## src/rtl/uart_arb_pkg.sv

```systemverilog
// uart_arb_pkg: shared types and constants for the two-source UART transmit arbiter.
// Build option: UART_ARB_CKSUM_EN adds the CKSUM state (XOR checksum byte per packet).
package uart_arb_pkg;

  localparam int NUM_SRC             = 2;
  localparam int DEFAULT_TIMEOUT_CYC = 1023;

`ifdef UART_ARB_CKSUM_EN
  typedef enum logic [2:0] {
    IDLE,
    FETCH,
    LOAD,
    WAIT_BUSY,
    WAIT_DONE,
    CKSUM,
    FINISH
  } arb_state_e;
`else
  typedef enum logic [2:0] {
    IDLE,
    FETCH,
    LOAD,
    WAIT_BUSY,
    WAIT_DONE,
    FINISH
  } arb_state_e;
`endif

  // Round-robin pick between the two sources: a lone request wins outright,
  // simultaneous requests go to the source that was not granted last.
  function automatic logic pickSource(input logic [NUM_SRC-1:0] reqVec, input logic lastSrc);
    if (reqVec == 2'b11) begin
      return ~lastSrc;
    end
    return reqVec[1];
  endfunction

endpackage

```

## src/rtl/uart_tx_arbiter_handshake.sv

```systemverilog
// uart_tx_handshake: watches the UART busy line for the arbiter FSM.
// Reports a completed byte on the busy falling edge and a timeout when busy never rises.
module uart_tx_handshake
  import uart_arb_pkg::*;
#(
  parameter int TIMEOUT_CYC = DEFAULT_TIMEOUT_CYC
) (
  input  logic clk,
  input  logic reset,
  input  logic wait_busy_i,
  input  logic wait_done_i,
  input  logic tx_busy_i,
  output logic byte_done_o,
  output logic timeout_o
);

  localparam int               CNT_W    = (TIMEOUT_CYC > 1) ? $clog2(TIMEOUT_CYC) : 1;
  localparam logic [CNT_W-1:0] CNT_LAST = CNT_W'(TIMEOUT_CYC - 1);

  logic [CNT_W-1:0] toCnt_q;
  logic [CNT_W-1:0] toCnt_d;
  logic             busyPrev_q;
  logic             counting;

  assign counting    = wait_busy_i && !tx_busy_i;
  assign timeout_o   = counting && (toCnt_q == CNT_LAST);
  assign byte_done_o = wait_done_i && busyPrev_q && !tx_busy_i;

  // Count cycles spent waiting for busy to rise; any other cycle restarts the count.
  always_comb begin
    toCnt_d = '0;
    if (counting) begin
      toCnt_d = toCnt_q + CNT_W'(1);
    end
  end

  // Timeout counter and one-cycle history of busy for falling-edge detection.
  always_ff @(posedge clk) begin
    if (reset) begin
      toCnt_q    <= '0;
      busyPrev_q <= 1'b0;
    end else begin
      toCnt_q    <= toCnt_d;
      busyPrev_q <= tx_busy_i;
    end
  end

endmodule

```

## src/rtl/uart_tx_arbiter.sv

```systemverilog
// uart_tx_arbiter: grants one of two packet sources, streams its bytes to a UART
// transmitter with a busy handshake, and pulses done per packet.
// Build option: define UART_ARB_CKSUM_EN to append the XOR of all packet bytes.
module uart_tx_arbiter
  import uart_arb_pkg::*;
#(
  parameter int TIMEOUT_CYC = DEFAULT_TIMEOUT_CYC,
  parameter int LEN_W       = 8
) (
  input  logic               clk,
  input  logic               reset,
  input  logic [NUM_SRC-1:0] req,
  input  logic [LEN_W-1:0]   len0,
  input  logic [LEN_W-1:0]   len1,
  output logic [NUM_SRC-1:0] rd_en,
  input  logic [7:0]         rd_data0,
  input  logic [7:0]         rd_data1,
  output logic [NUM_SRC-1:0] grant,
  output logic [NUM_SRC-1:0] done,
  input  logic               tx_busy,
  output logic [7:0]         write_data,
  output logic               write_en,
  output logic               timeout_err
);

  arb_state_e         state_q, state_d, afterByte;
  logic [NUM_SRC-1:0] grant_q, grant_d;
  logic [NUM_SRC-1:0] done_q, done_d;
  logic               writeEn_q, writeEn_d;
  logic               timeoutErr_q, timeoutErr_d;
  logic [7:0]         writeData_q, writeData_d;
  logic [LEN_W-1:0]   byteCnt_q, byteCnt_d;
  logic               lastGrant_q, lastGrant_d;
  logic [7:0]         byteSrc;
  logic               winner;
  logic               byteDone;
  logic               busyTimeout;
  logic               waitBusy;
  logic               waitDone;
`ifdef UART_ARB_CKSUM_EN
  logic [7:0]         cksum_q, cksum_d;
  logic               cksumSent_q, cksumSent_d;
`endif

  assign waitBusy    = (state_q == WAIT_BUSY);
  assign waitDone    = (state_q == WAIT_DONE);
  assign byteSrc     = grant_q[1] ? rd_data1 : rd_data0;
  assign rd_en       = ((state_q == FETCH) && (byteCnt_q != '0)) ? grant_q : '0;
  assign grant       = grant_q;
  assign done        = done_q;
  assign write_en    = writeEn_q;
  assign write_data  = writeData_q;
  assign timeout_err = timeoutErr_q;

  uart_tx_handshake #(
    .TIMEOUT_CYC (TIMEOUT_CYC)
  ) u_handshake (
    .clk         (clk),
    .reset       (reset),
    .wait_busy_i (waitBusy),
    .wait_done_i (waitDone),
    .tx_busy_i   (tx_busy),
    .byte_done_o (byteDone),
    .timeout_o   (busyTimeout)
  );

  // Where to go once a byte has finished (or timed out): more data, checksum, or wrap up.
  always_comb begin
    afterByte = FINISH;
    if (byteCnt_q != '0) begin
      afterByte = FETCH;
    end
`ifdef UART_ARB_CKSUM_EN
    else if (!cksumSent_q) begin
      afterByte = CKSUM;
    end
`endif
  end

  // Next-state and registered-output decode for the packet FSM.
  always_comb begin
    state_d      = state_q;
    grant_d      = grant_q;
    done_d       = '0;
    writeEn_d    = 1'b0;
    timeoutErr_d = 1'b0;
    writeData_d  = writeData_q;
    byteCnt_d    = byteCnt_q;
    lastGrant_d  = lastGrant_q;
    winner       = 1'b0;
`ifdef UART_ARB_CKSUM_EN
    cksum_d      = cksum_q;
    cksumSent_d  = cksumSent_q;
`endif
    case (state_q)
      IDLE: begin
        if (|req) begin
          winner    = pickSource(req, lastGrant_q);
          grant_d   = winner ? 2'b10 : 2'b01;
          byteCnt_d = winner ? len1 : len0;
`ifdef UART_ARB_CKSUM_EN
          cksum_d     = '0;
          cksumSent_d = 1'b0;
`endif
          state_d   = FETCH;
        end
      end
      FETCH: begin
        state_d = (byteCnt_q == '0) ? FINISH : LOAD;
      end
      LOAD: begin
        writeData_d = byteSrc;
        writeEn_d   = 1'b1;
        byteCnt_d   = byteCnt_q - LEN_W'(1);
`ifdef UART_ARB_CKSUM_EN
        cksum_d     = cksum_q ^ byteSrc;
`endif
        state_d     = WAIT_BUSY;
      end
      WAIT_BUSY: begin
        if (tx_busy) begin
          state_d = WAIT_DONE;
        end else if (busyTimeout) begin
          timeoutErr_d = 1'b1;
          state_d      = afterByte;
        end
      end
      WAIT_DONE: begin
        if (byteDone) begin
          state_d = afterByte;
        end
      end
`ifdef UART_ARB_CKSUM_EN
      CKSUM: begin
        writeData_d = cksum_q;
        writeEn_d   = 1'b1;
        cksumSent_d = 1'b1;
        state_d     = WAIT_BUSY;
      end
`endif
      FINISH: begin
        done_d      = grant_q;
        grant_d     = '0;
        lastGrant_d = grant_q[1];
        state_d     = IDLE;
      end
      default: begin
        state_d = IDLE;
      end
    endcase
  end

  // State and output registers; reset abandons any packet in flight.
  always_ff @(posedge clk) begin
    if (reset) begin
      state_q      <= IDLE;
      grant_q      <= '0;
      done_q       <= '0;
      writeEn_q    <= 1'b0;
      timeoutErr_q <= 1'b0;
      writeData_q  <= '0;
      byteCnt_q    <= '0;
      lastGrant_q  <= 1'b1;
`ifdef UART_ARB_CKSUM_EN
      cksum_q      <= '0;
      cksumSent_q  <= 1'b0;
`endif
    end else begin
      state_q      <= state_d;
      grant_q      <= grant_d;
      done_q       <= done_d;
      writeEn_q    <= writeEn_d;
      timeoutErr_q <= timeoutErr_d;
      writeData_q  <= writeData_d;
      byteCnt_q    <= byteCnt_d;
      lastGrant_q  <= lastGrant_d;
`ifdef UART_ARB_CKSUM_EN
      cksum_q      <= cksum_d;
      cksumSent_q  <= cksumSent_d;
`endif
    end
  end

endmodule

```

## config.mk

```make
export PLATFORM = asap7
export DESIGN_NAME = uart_tx_arbiter
export DESIGN_NICKNAME = d
export VERILOG_FILES = /design/src/rtl/uart_arb_pkg.sv /design/src/rtl/uart_tx_arbiter_handshake.sv /design/src/rtl/uart_tx_arbiter.sv
export SDC_FILE = /design/constraint.sdc
export NUM_CORES = 1
export LEC_CHECK = 0
export BUFFER_PORTS_ARGS = -buffer_cell BUFx2_ASAP7_75t_R
export CELL_PAD_IN_SITES_DETAIL_PLACEMENT = 1
export CELL_PAD_IN_SITES_GLOBAL_PLACEMENT = 2
export CORE_MARGIN = 2
export CORE_UTILIZATION = 25
export CORNER = BC
export CTS_CLUSTER_SIZE = 8
export DETAILED_ROUTE_END_ITERATION = 8
export PLACE_DENSITY_LB_ADDON = 0.1
export SYNTH_ARGS = -nofsm -noshare
export SYNTH_HDL_FRONTEND = slang
export SYNTH_HIERARCHICAL = 1
export SYNTH_MINIMUM_KEEP_SIZE = 0
export SYNTH_SLANG_ARGS = --single-unit
```

## constraint.sdc

```tcl
# times in ps, capacitances in fF
create_clock -name clk -period 395 [get_ports clk]
set_input_delay 39.5 -clock clk [delete_from_list [all_inputs] [get_ports clk]]
set_output_delay 39.5 -clock clk [all_outputs]
set_load 1 [all_outputs]
```

==> results of run 1 <==
kinds of logic after synthesis:
logic type,after synthesis
and+or+nand+nor,92
AOI/OAI and AO/OA,67
xor gates and xnor gates,3
buffers and inverters,45
DFF,37
registers in the layout, summed over array words and instances, names as in the netlist:
register                count
done                        2
grant                       2
u_handshake/toCnt_q        10
lastGrant_q                 1
byteCnt_q                   8
timeout_err                 1
u_handshake/busyPrev_q      1
write_en                    1
state_q                     3
write_data                  8
layout make-up:
class,instances,area (sq um)
clock buffers,7,0.860
clock inverters,1,0.102
fillers,667,78.2
inverters,33,1.44
multi-input cells,162,16.3
flip-flops and latches,37,10.8
well taps,78,2.27
repair buffers,52,3.79
worst max-delay path by stage:
| stage | start | to | cells past startpoint |
|---|---|---|---|
| detailed placement | state_q[2] | state_q[2] | 8 |
| floorplan | state_q[1] | state_q[2] | 8 |
| CTS | byteCnt_q[0] | rd_en[1] | 5 |
| finish | byteCnt_q[0] | rd_en[1] | 5 |
| global route | byteCnt_q[0] | rd_en[1] | 5 |
| global placement | state_q[2] | state_q[2] | 8 |
cell usage in the layout, fill, tap and decap left out, types with 9 or more instances in the layout:
cell / Yosys / routed
BUFx2: 4 / 52
INVx1: 33 / 33
AND3x1: 12 / 12
NAND2x1: 21 / 21
AO21x1: 20 / 20
NOR2x1: 9 / 9
OA211x2: 17 / 17
OR3x1: 9 / 9
AND2x2: 22 / 22
OA21x2: 10 / 10
DFFHQNx1: 37 / 37
OAI21x1: 10 / 10
layer usage:
metal	vias up	share of wire (%)	track usage, %
M7	-	0	0
M6	0	0	0
M5	0	4.7	1.52
M4	35	5.4	1.62
M3	74	46	7.57
M2	1142	44	8.67
M1	927	-	-
where the power goes:
| group | internal, mW | total [mW] | switching [mW] |
|---|---|---|---|
| registers | 0.195 | 0.237 | 0.0423 |
| logic | 0.129 | 0.249 | 0.119 |
| clock network | 0.0555 | 0.108 | 0.0523 |
| total | 0.380 | 0.594 | 0.214 |
per-stage QoR:
stage / power, mW / cell area (sq um)
CTS: 0.601 / 35.5
detailed placement: 0.495 / 34.6
floorplan: 0.461 / 29.7
global placement: 0.495 / 34.6
finish: 0.594 / 35.5
global route: 0.619 / 35.5
==> flow_summary.toml, run 1 <==
[run_status]
status = "finished, final reports clean"

[worst_setup_path]
cp_common_cell = "AND4x2"
r2r_start = "state_q[2]"
worstReg2RegEnd = "state_q[2]"
path_buf_inv = 1
setup.worst_path.class = "register to output port"
worst_setup_path_end_kind = "output port"
critPathTopFamily = "simple AND/OR/NAND/NOR gates"
crit_slowest_cell = "DFFHQNx1"
critPathArrivalTime_ps = 219
crit_fanout = 6
r2r_slack_ps = 180
r2r_cells = 8
cp_cell_sequence = "AND4x2 -> AND4x2 -> AO21x1 -> NOR2x1 -> BUFx2"
crit_path_max_incr_delay_ps = 54
worstSetupStartpointType = "register"
required_ps = 356

[finish]
final_layout_size_suffix_gt1_share_pct = 42.8
final_cells = 370
syn_to_final_growth_pct = 19.6
final_core_util_pct = 31.2
finalNetCount = 328
diodes = 0

[power_and_ir_drop]
irDropWorstVdd_mv = 3.48
p_per_area_mw_per_mm2 = 16700
power.leakage_nw = 21.1

[floorplan]
die_w_um = 14.9
die_area_sq_um = 222
die_y_um = 14.9
pin_count = 53
initial_utilization_pct = 26.1
rows = 39
coreArea_sq_um = 114

[sta]
fmax_mhz = 3880
drv_slew = 0
setup_viol = 0
hold_slack_ps = 16.3
fin_skew_ps = 2.93
tightestPinTransition_ps = 85.0
finalCriticalPeriod_ps = 258
finalSetupTns_ps = 0
worst_slack_ps = 137
rsz0062_at_grt = "no"
period_share_pct = 65.3
slew_headroom_pct = 73.4
hold_violations = 0

[global_route]
overflow = 0
grt_max_degree = 26
grt_usage_pct = 3.97
grt_pass1_wl_um = 1150
first_global_vias = 2258

[drt]
wire_per_inst_um = 1.96
vias = 2178
drt_pass1_iterations = 3
vias_per_cell = 5.89
wl_m2_um = 318
routed_wl_um = 725
drc = 0
dr_wl_m4_um = 39
postRouteAntennaNets = 0
wl_m3_um = 332
drt_iter0_drc = 62

[logic_synthesis]
yosys-top-cells-count = "37 x DFFHQNx1, 33 x INVx1, 22 x AND2x2"
yosysUniqueCellTypes = 27
synth_top_cell_area_share_pct = 36.3
synth_comb_area_leader = "simple AND/OR/NAND/NOR gates"
synth.area.top_cells = "DFFHQNx1 36%, OA211x2 6.7%, AND2x2 6.5%, NAND2x1 6.2%, AO21x1 5.9%"
yosysMostFrequentCell = "DFFHQNx1"
synth-simple-area-share_pct = 28.5
ys.flop_type = "DFFHQNx1"
synth-compound-area-share_pct = 24.6
synth_area_per_cell_sq_um = 0.122
yosys_warnings = 33
synth-seq-area-share_pct = 36.3
netlist_area_sq_um = 29.7
synth_largest_area_cell = "DFFHQNx1"
synth_seq_cells = 37
synth_adder_area_share_pct = 0
synth_nets = 281
ys_async_sr_fraction_pct = 0
synthCells = 244
synth_xor_area_share_pct = 1.62

[clocking]
cts_tree = "done"
cts_made_buffers = 5
root_buffer = "BUFx4"
cts.sinks = 37
clk_pin_slew_ps = 19
cts_resized = 0
cts_hold_buf = 0
clockBufferDepth = 2
cts_setup_buffers = 0
htree_levels = 2
clk_latency_ps = 42

[job]
drv_cap = 0

[placement]
dp_hpwl_um = 555
place_ws_ps = 176
port_buffers = 52
gp_congestion = 0.527
placed_cells = 362

[hold_path]
hp-class = "input pin to register"
holdPathStages = 2
hp-start = "reset"
worstHoldEndpoint = "byteCnt_q[5]"
(Power assumes the default switching activity.)
==> run 2: changes to the inputs <==
- clock period: 395 -> 217 ps (I/O delays scaled with it)
==> flow_summary.toml, run 2 (same netlist as run 1, synthesis figures left out) <==
[run_status]
status = "finished, final reports clean"

[sta]
fin_skew_ps = 2.45
drv_slew = 0
slew_headroom_pct = 78.1
finalSetupTns_ps = 0
hold_violations = 0
period_share_pct = 96.6
worst_slack_ps = 7.42
setup_viol = 0
hold_slack_ps = 9.52
tightestPinTransition_ps = 70.0
rsz0062_at_grt = "yes"
finalCriticalPeriod_ps = 210
fmax_mhz = 4770

[clocking]
clk_pin_slew_ps = 19
htree_levels = 2
clockBufferDepth = 2
cts_made_buffers = 5
cts_tree = "done"
cts.sinks = 37
root_buffer = "BUFx4"
clk_latency_ps = 42

[power_and_ir_drop]
internal-power_mw = 0.814
swShare_pct = 32.9
power.leakage_nw = 23.4
p_per_area_mw_per_mm2 = 32400
p_seq_share_pct = 33.0
share_comb_of_total_power_pct = 44.7
clkPwrFrac_pct = 22.4
p_sw_mw = 0.399
finalPower_mw = 1.21
irDropWorstVdd_mv = 6.82

[drt]
drt_iter0_drc = 37
wl_m3_um = 335
vias_per_cell = 5.92
routed_wl_um = 742
drt_pass1_iterations = 3
vias = 2292
postRouteAntennaNets = 0
drc = 0
wl_m2_um = 327
wire_per_inst_um = 1.92
dr_wl_m4_um = 41
highest_layer = "M5"

[worst_setup_path]
r2r_cells = 8
critPathArrivalTime_ps = 188
required_ps = 195
worst_setup_path_end_kind = "output port"
worstSetupStartpointType = "register"
crit_fanout = 3
setup.worst_path.class = "register to output port"

[floorplan]
coreArea_sq_um = 114
rows = 39
die_w_um = 14.9
die_y_um = 14.9
die_area_sq_um = 222
pin_count = 53
initial_utilization_pct = 26.1

[global_route]
grt_usage_pct = 4.09
overflow = 0
first_global_vias = 2322
grt_pass1_wl_um = 1190
grt_max_degree = 17

[finish]
largest_reg_flops = 10
finalNetCount = 345
design_area_sq_um = 37.5
diodes = 0
final_common_cell = "BUFx2"
final_layout_size_suffix_gt1_share_pct = 46.3
layout_common_cells = "52 x BUFx2, 37 x DFFHQNx1, 33 x INVx1"
multi_input_area_sq_um = 16.3
seq_area_sq_um = 10.8
syn_to_final_growth_pct = 26.2
regMostFlops = "u_handshake/toCnt_q"
nFillCells = 677

[placement]
dp_hpwl_um = 570
gp_congestion = 0.529
place_ws_ps = 22.2
port_buffers = 52
dpl_cell_area_sq_um = 35.4

[hold_path]
holdPathStages = 3
hp-class = "input pin to register"

[job]
drv_cap = 0
-- run 2: changes by cell type in the layout (fill, tap and decap cells not counted) --
cell    previous run  this run
BUFx3              0        17
BUFx4f             1         0
BUFx12             1         2
AO21x1            20        19
INVx5              1         0
AO21x2             0         1
BUFx24             0         1
-- run 2: cell type report --
cell class / count / share of cell area [%]
Multi-Input combinational cell: 162 / 43.4
Sequential cell: 37 / 28.8
Timing Repair Buffer: 69 / 14.1
Tap cell: 78 / 6.07
Inverter: 33 / 3.85
Clock buffer: 8 / 3.77
-- run 2: stage by stage --
stage	instances	utilization, %
after floorplan	244	-
after global placement	371	31.1
after detailed placement	371	31.1
after CTS	387	32.9
after global routing	387	33.0
final	387	33.0
-- run 2: final timing paths --
kind | from | endpoint | slack, ps
max | byteCnt_q[2] | rd_en[1] | 7
min | reset | byteCnt_q[0] | 10
max reg2reg | state_q[2] | state_q[2] | 26
min reg2reg | grant[0] | done[0] | 46
-- run 2: what timing repair did --
action	CTS	global route
gates resized for setup	1	2
endpoints found under the setup margin	2	2
pin swaps	1	1
gates cloned	0	0
setup buffers	6	0
hold endpoints to repair	3	0
hold buffers	2	0
-- run 2: critical path, cell delays in order, from the launching register on --
cell and delay, ps:
DFFHQNx1 42, AND4x2 28, AND4x2 28, AO21x2 21
NOR2x1 9, BUFx3 14
-- run 2: power groups by stage --
stage	Combinational, mW	Sequential (mW)	Clock (mW)
after global routing	0.574	0.404	0.284
after global placement	0.503	0.417	0
after detailed placement	0.502	0.418	0
after CTS	0.548	0.400	0.277
final	0.542	0.400	0.272
after floorplan	0.421	0.418	0
-- run 2: layer usage --
metal / GRT usage [%] / vias up
M5: 1.52 / 0
M6: 0 / 0
M2: 9.21 / 1198
M7: 0 / -
M3: 7.72 / 99
M4: 1.54 / 34
M1: - / 961
==> run 3: changes to the inputs <==
- GPL_TIMING_DRIVEN: default -> 0
==> flow_summary.toml, run 3 (same netlist as run 1, synthesis figures left out) <==
[finish]
nFillCells = 688
regMostFlops = "u_handshake/toCnt_q"
diodes = 0
layout_common_cells = "57 x BUFx2, 35 x DFFHQNx1, 33 x INVx1"
syn_to_final_growth_pct = 27.1
final_core_util_pct = 33.2
final_common_cell = "BUFx2"
largest_reg_flops = 10
finalNetCount = 351
final_layout_size_suffix_gt1_share_pct = 47.9

[floorplan]
die_area_sq_um = 222
pin_count = 53
rows = 39
initial_utilization_pct = 26.1
die_w_um = 14.9
coreArea_sq_um = 114
die_y_um = 14.9

[drt]
vias_per_cell = 5.91
vias = 2323
postRouteAntennaNets = 0
routed_wl_um = 758
drc = 0
wire_per_inst_um = 1.93
drt_iter0_drc = 46
drt_pass1_iterations = 3

[run_status]
violations = "setup timing"
status = "finished with violations"

[hold_path]
hp-class = "input pin to register"
hp-start = "len0[5]"
holdPathStages = 4
worstHoldEndpoint = "byteCnt_q[5]"

[worst_setup_path]
r2r_slack_ps = 11
worstSetupStartpointType = "register"
required_ps = 195
r2r_cells = 9
worstReg2RegEnd = "state_q[2]"
worst_setup_path_end_kind = "output port"
critPathArrivalTime_ps = 196
setup.worst_path.class = "register to output port"
r2r_start = "state_q[2]"
crit_fanout = 5

[global_route]
busiest_layer = "M2"
m3_usage_pct = 8.06
m4_usage_pct = 1.73
grt_max_degree = 13
first_global_vias = 2354
overflow = 0
grt_pass1_wl_um = 1180
grt_usage_pct = 4.14
grt_use_m2_pct = 8.81

[clocking]
cts_made_buffers = 5
clk_pin_slew_ps = 18
cts.sinks = 37
clockBufferDepth = 2
clk_latency_ps = 42
cts_tree = "done"
root_buffer = "BUFx4"
htree_levels = 2

[sta]
fmax_mhz = 4600
fin_skew_ps = 2.58
hold_slack_ps = 8.81
finalSetupTns_ps = -0.403
drv_slew = 0
worst_slack_ps = -0.403
finalCriticalPeriod_ps = 217
setup_viol = 1
rsz0062_at_grt = "yes"
hold_violations = 0
slew_headroom_pct = 78.8
period_share_pct = 100
tightestPinTransition_ps = 67.8

[power_and_ir_drop]
share_comb_of_total_power_pct = 48.4
p_sw_mw = 0.408
irDropWorstVdd_mv = 7.60
finalPower_mw = 1.16
internal-power_mw = 0.749
swShare_pct = 35.3
clkPwrFrac_pct = 16.2
p_per_area_mw_per_mm2 = 30700
p_seq_share_pct = 35.4
power.leakage_nw = 24.0

[placement]
port_buffers = 52
dp_hpwl_um = 581
gp_congestion = 0.527
place_ws_ps = 3.53

[job]
drv_cap = 0
[run 3: changes by cell type in the layout (fill, tap and decap cells not counted), sizes merged]
cell	before	now
BUF	77	81
INV	33	35
[run 3: power groups by stage]
stage	Sequential (mW)	Clock [mW]	Combinational (mW)
after floorplan	0.418	0	0.421
after global placement	0.426	0	0.507
after detailed placement	0.425	0	0.509
after CTS	0.409	0.192	0.544
after global routing	0.415	0.199	0.594
final	0.410	0.187	0.560
[run 3: cell type report]
cell class,instances,area (sq um),area share [%]
Buffer,12,1.28,3.40
Sequential cell,37,10.8,28.7
Inverter,33,1.44,3.83
Timing Repair Buffer,63,4.74,12.6
Clock buffer,6,0.744,1.97
Multi-Input combinational cell,162,16.3,43.2
Tap cell,78,2.27,6.03
Clock inverter,2,0.146,0.386
[run 3: repair_timing]
action / 4_1_cts / 5_1_grt
setup buffers: 4 / 4
resized for setup: 4 / 3
hold buffers: 3 / 0
pin swaps: 1 / 2
endpoints found under the setup margin: 2 / 3
endpoints found under the hold margin: 2 / 0
[run 3: how the worst max path moves through the flow]
| stage | from | endpoint | cells after the start |
|---|---|---|---|
| floorplan | state_q[1] | state_q[2] | 8 |
| global placement | state_q[2] | state_q[2] | 9 |
| detailed placement | state_q[2] | state_q[2] | 9 |
| CTS | byteCnt_q[2] | rd_en[0] | 5 |
| global route | byteCnt_q[2] | rd_en[0] | 5 |
| finish | byteCnt_q[2] | rd_en[0] | 5 |
[run 3: metal layers]
metal  wire [um]  share of wire [%]
M2           333                 44
M3           345                 46
M4            38                5.0
M5            40                5.3
M6             0                  0
M7             0                  0
[run 3: worst max-delay path: stages (launching register included)]
cell      delay, ps
DFFHQNx2         49
AND4x2           28
AND4x2           29
AO21x2           22
NOR2x1            9
BUFx3            15
[run 3: metrics by stage]
step	instance area, sq um	instances
after detailed placement	35.8	374
final	37.7	393
after floorplan	29.7	244
after CTS	37.3	389
after global routing	37.7	393
after global placement	35.8	374
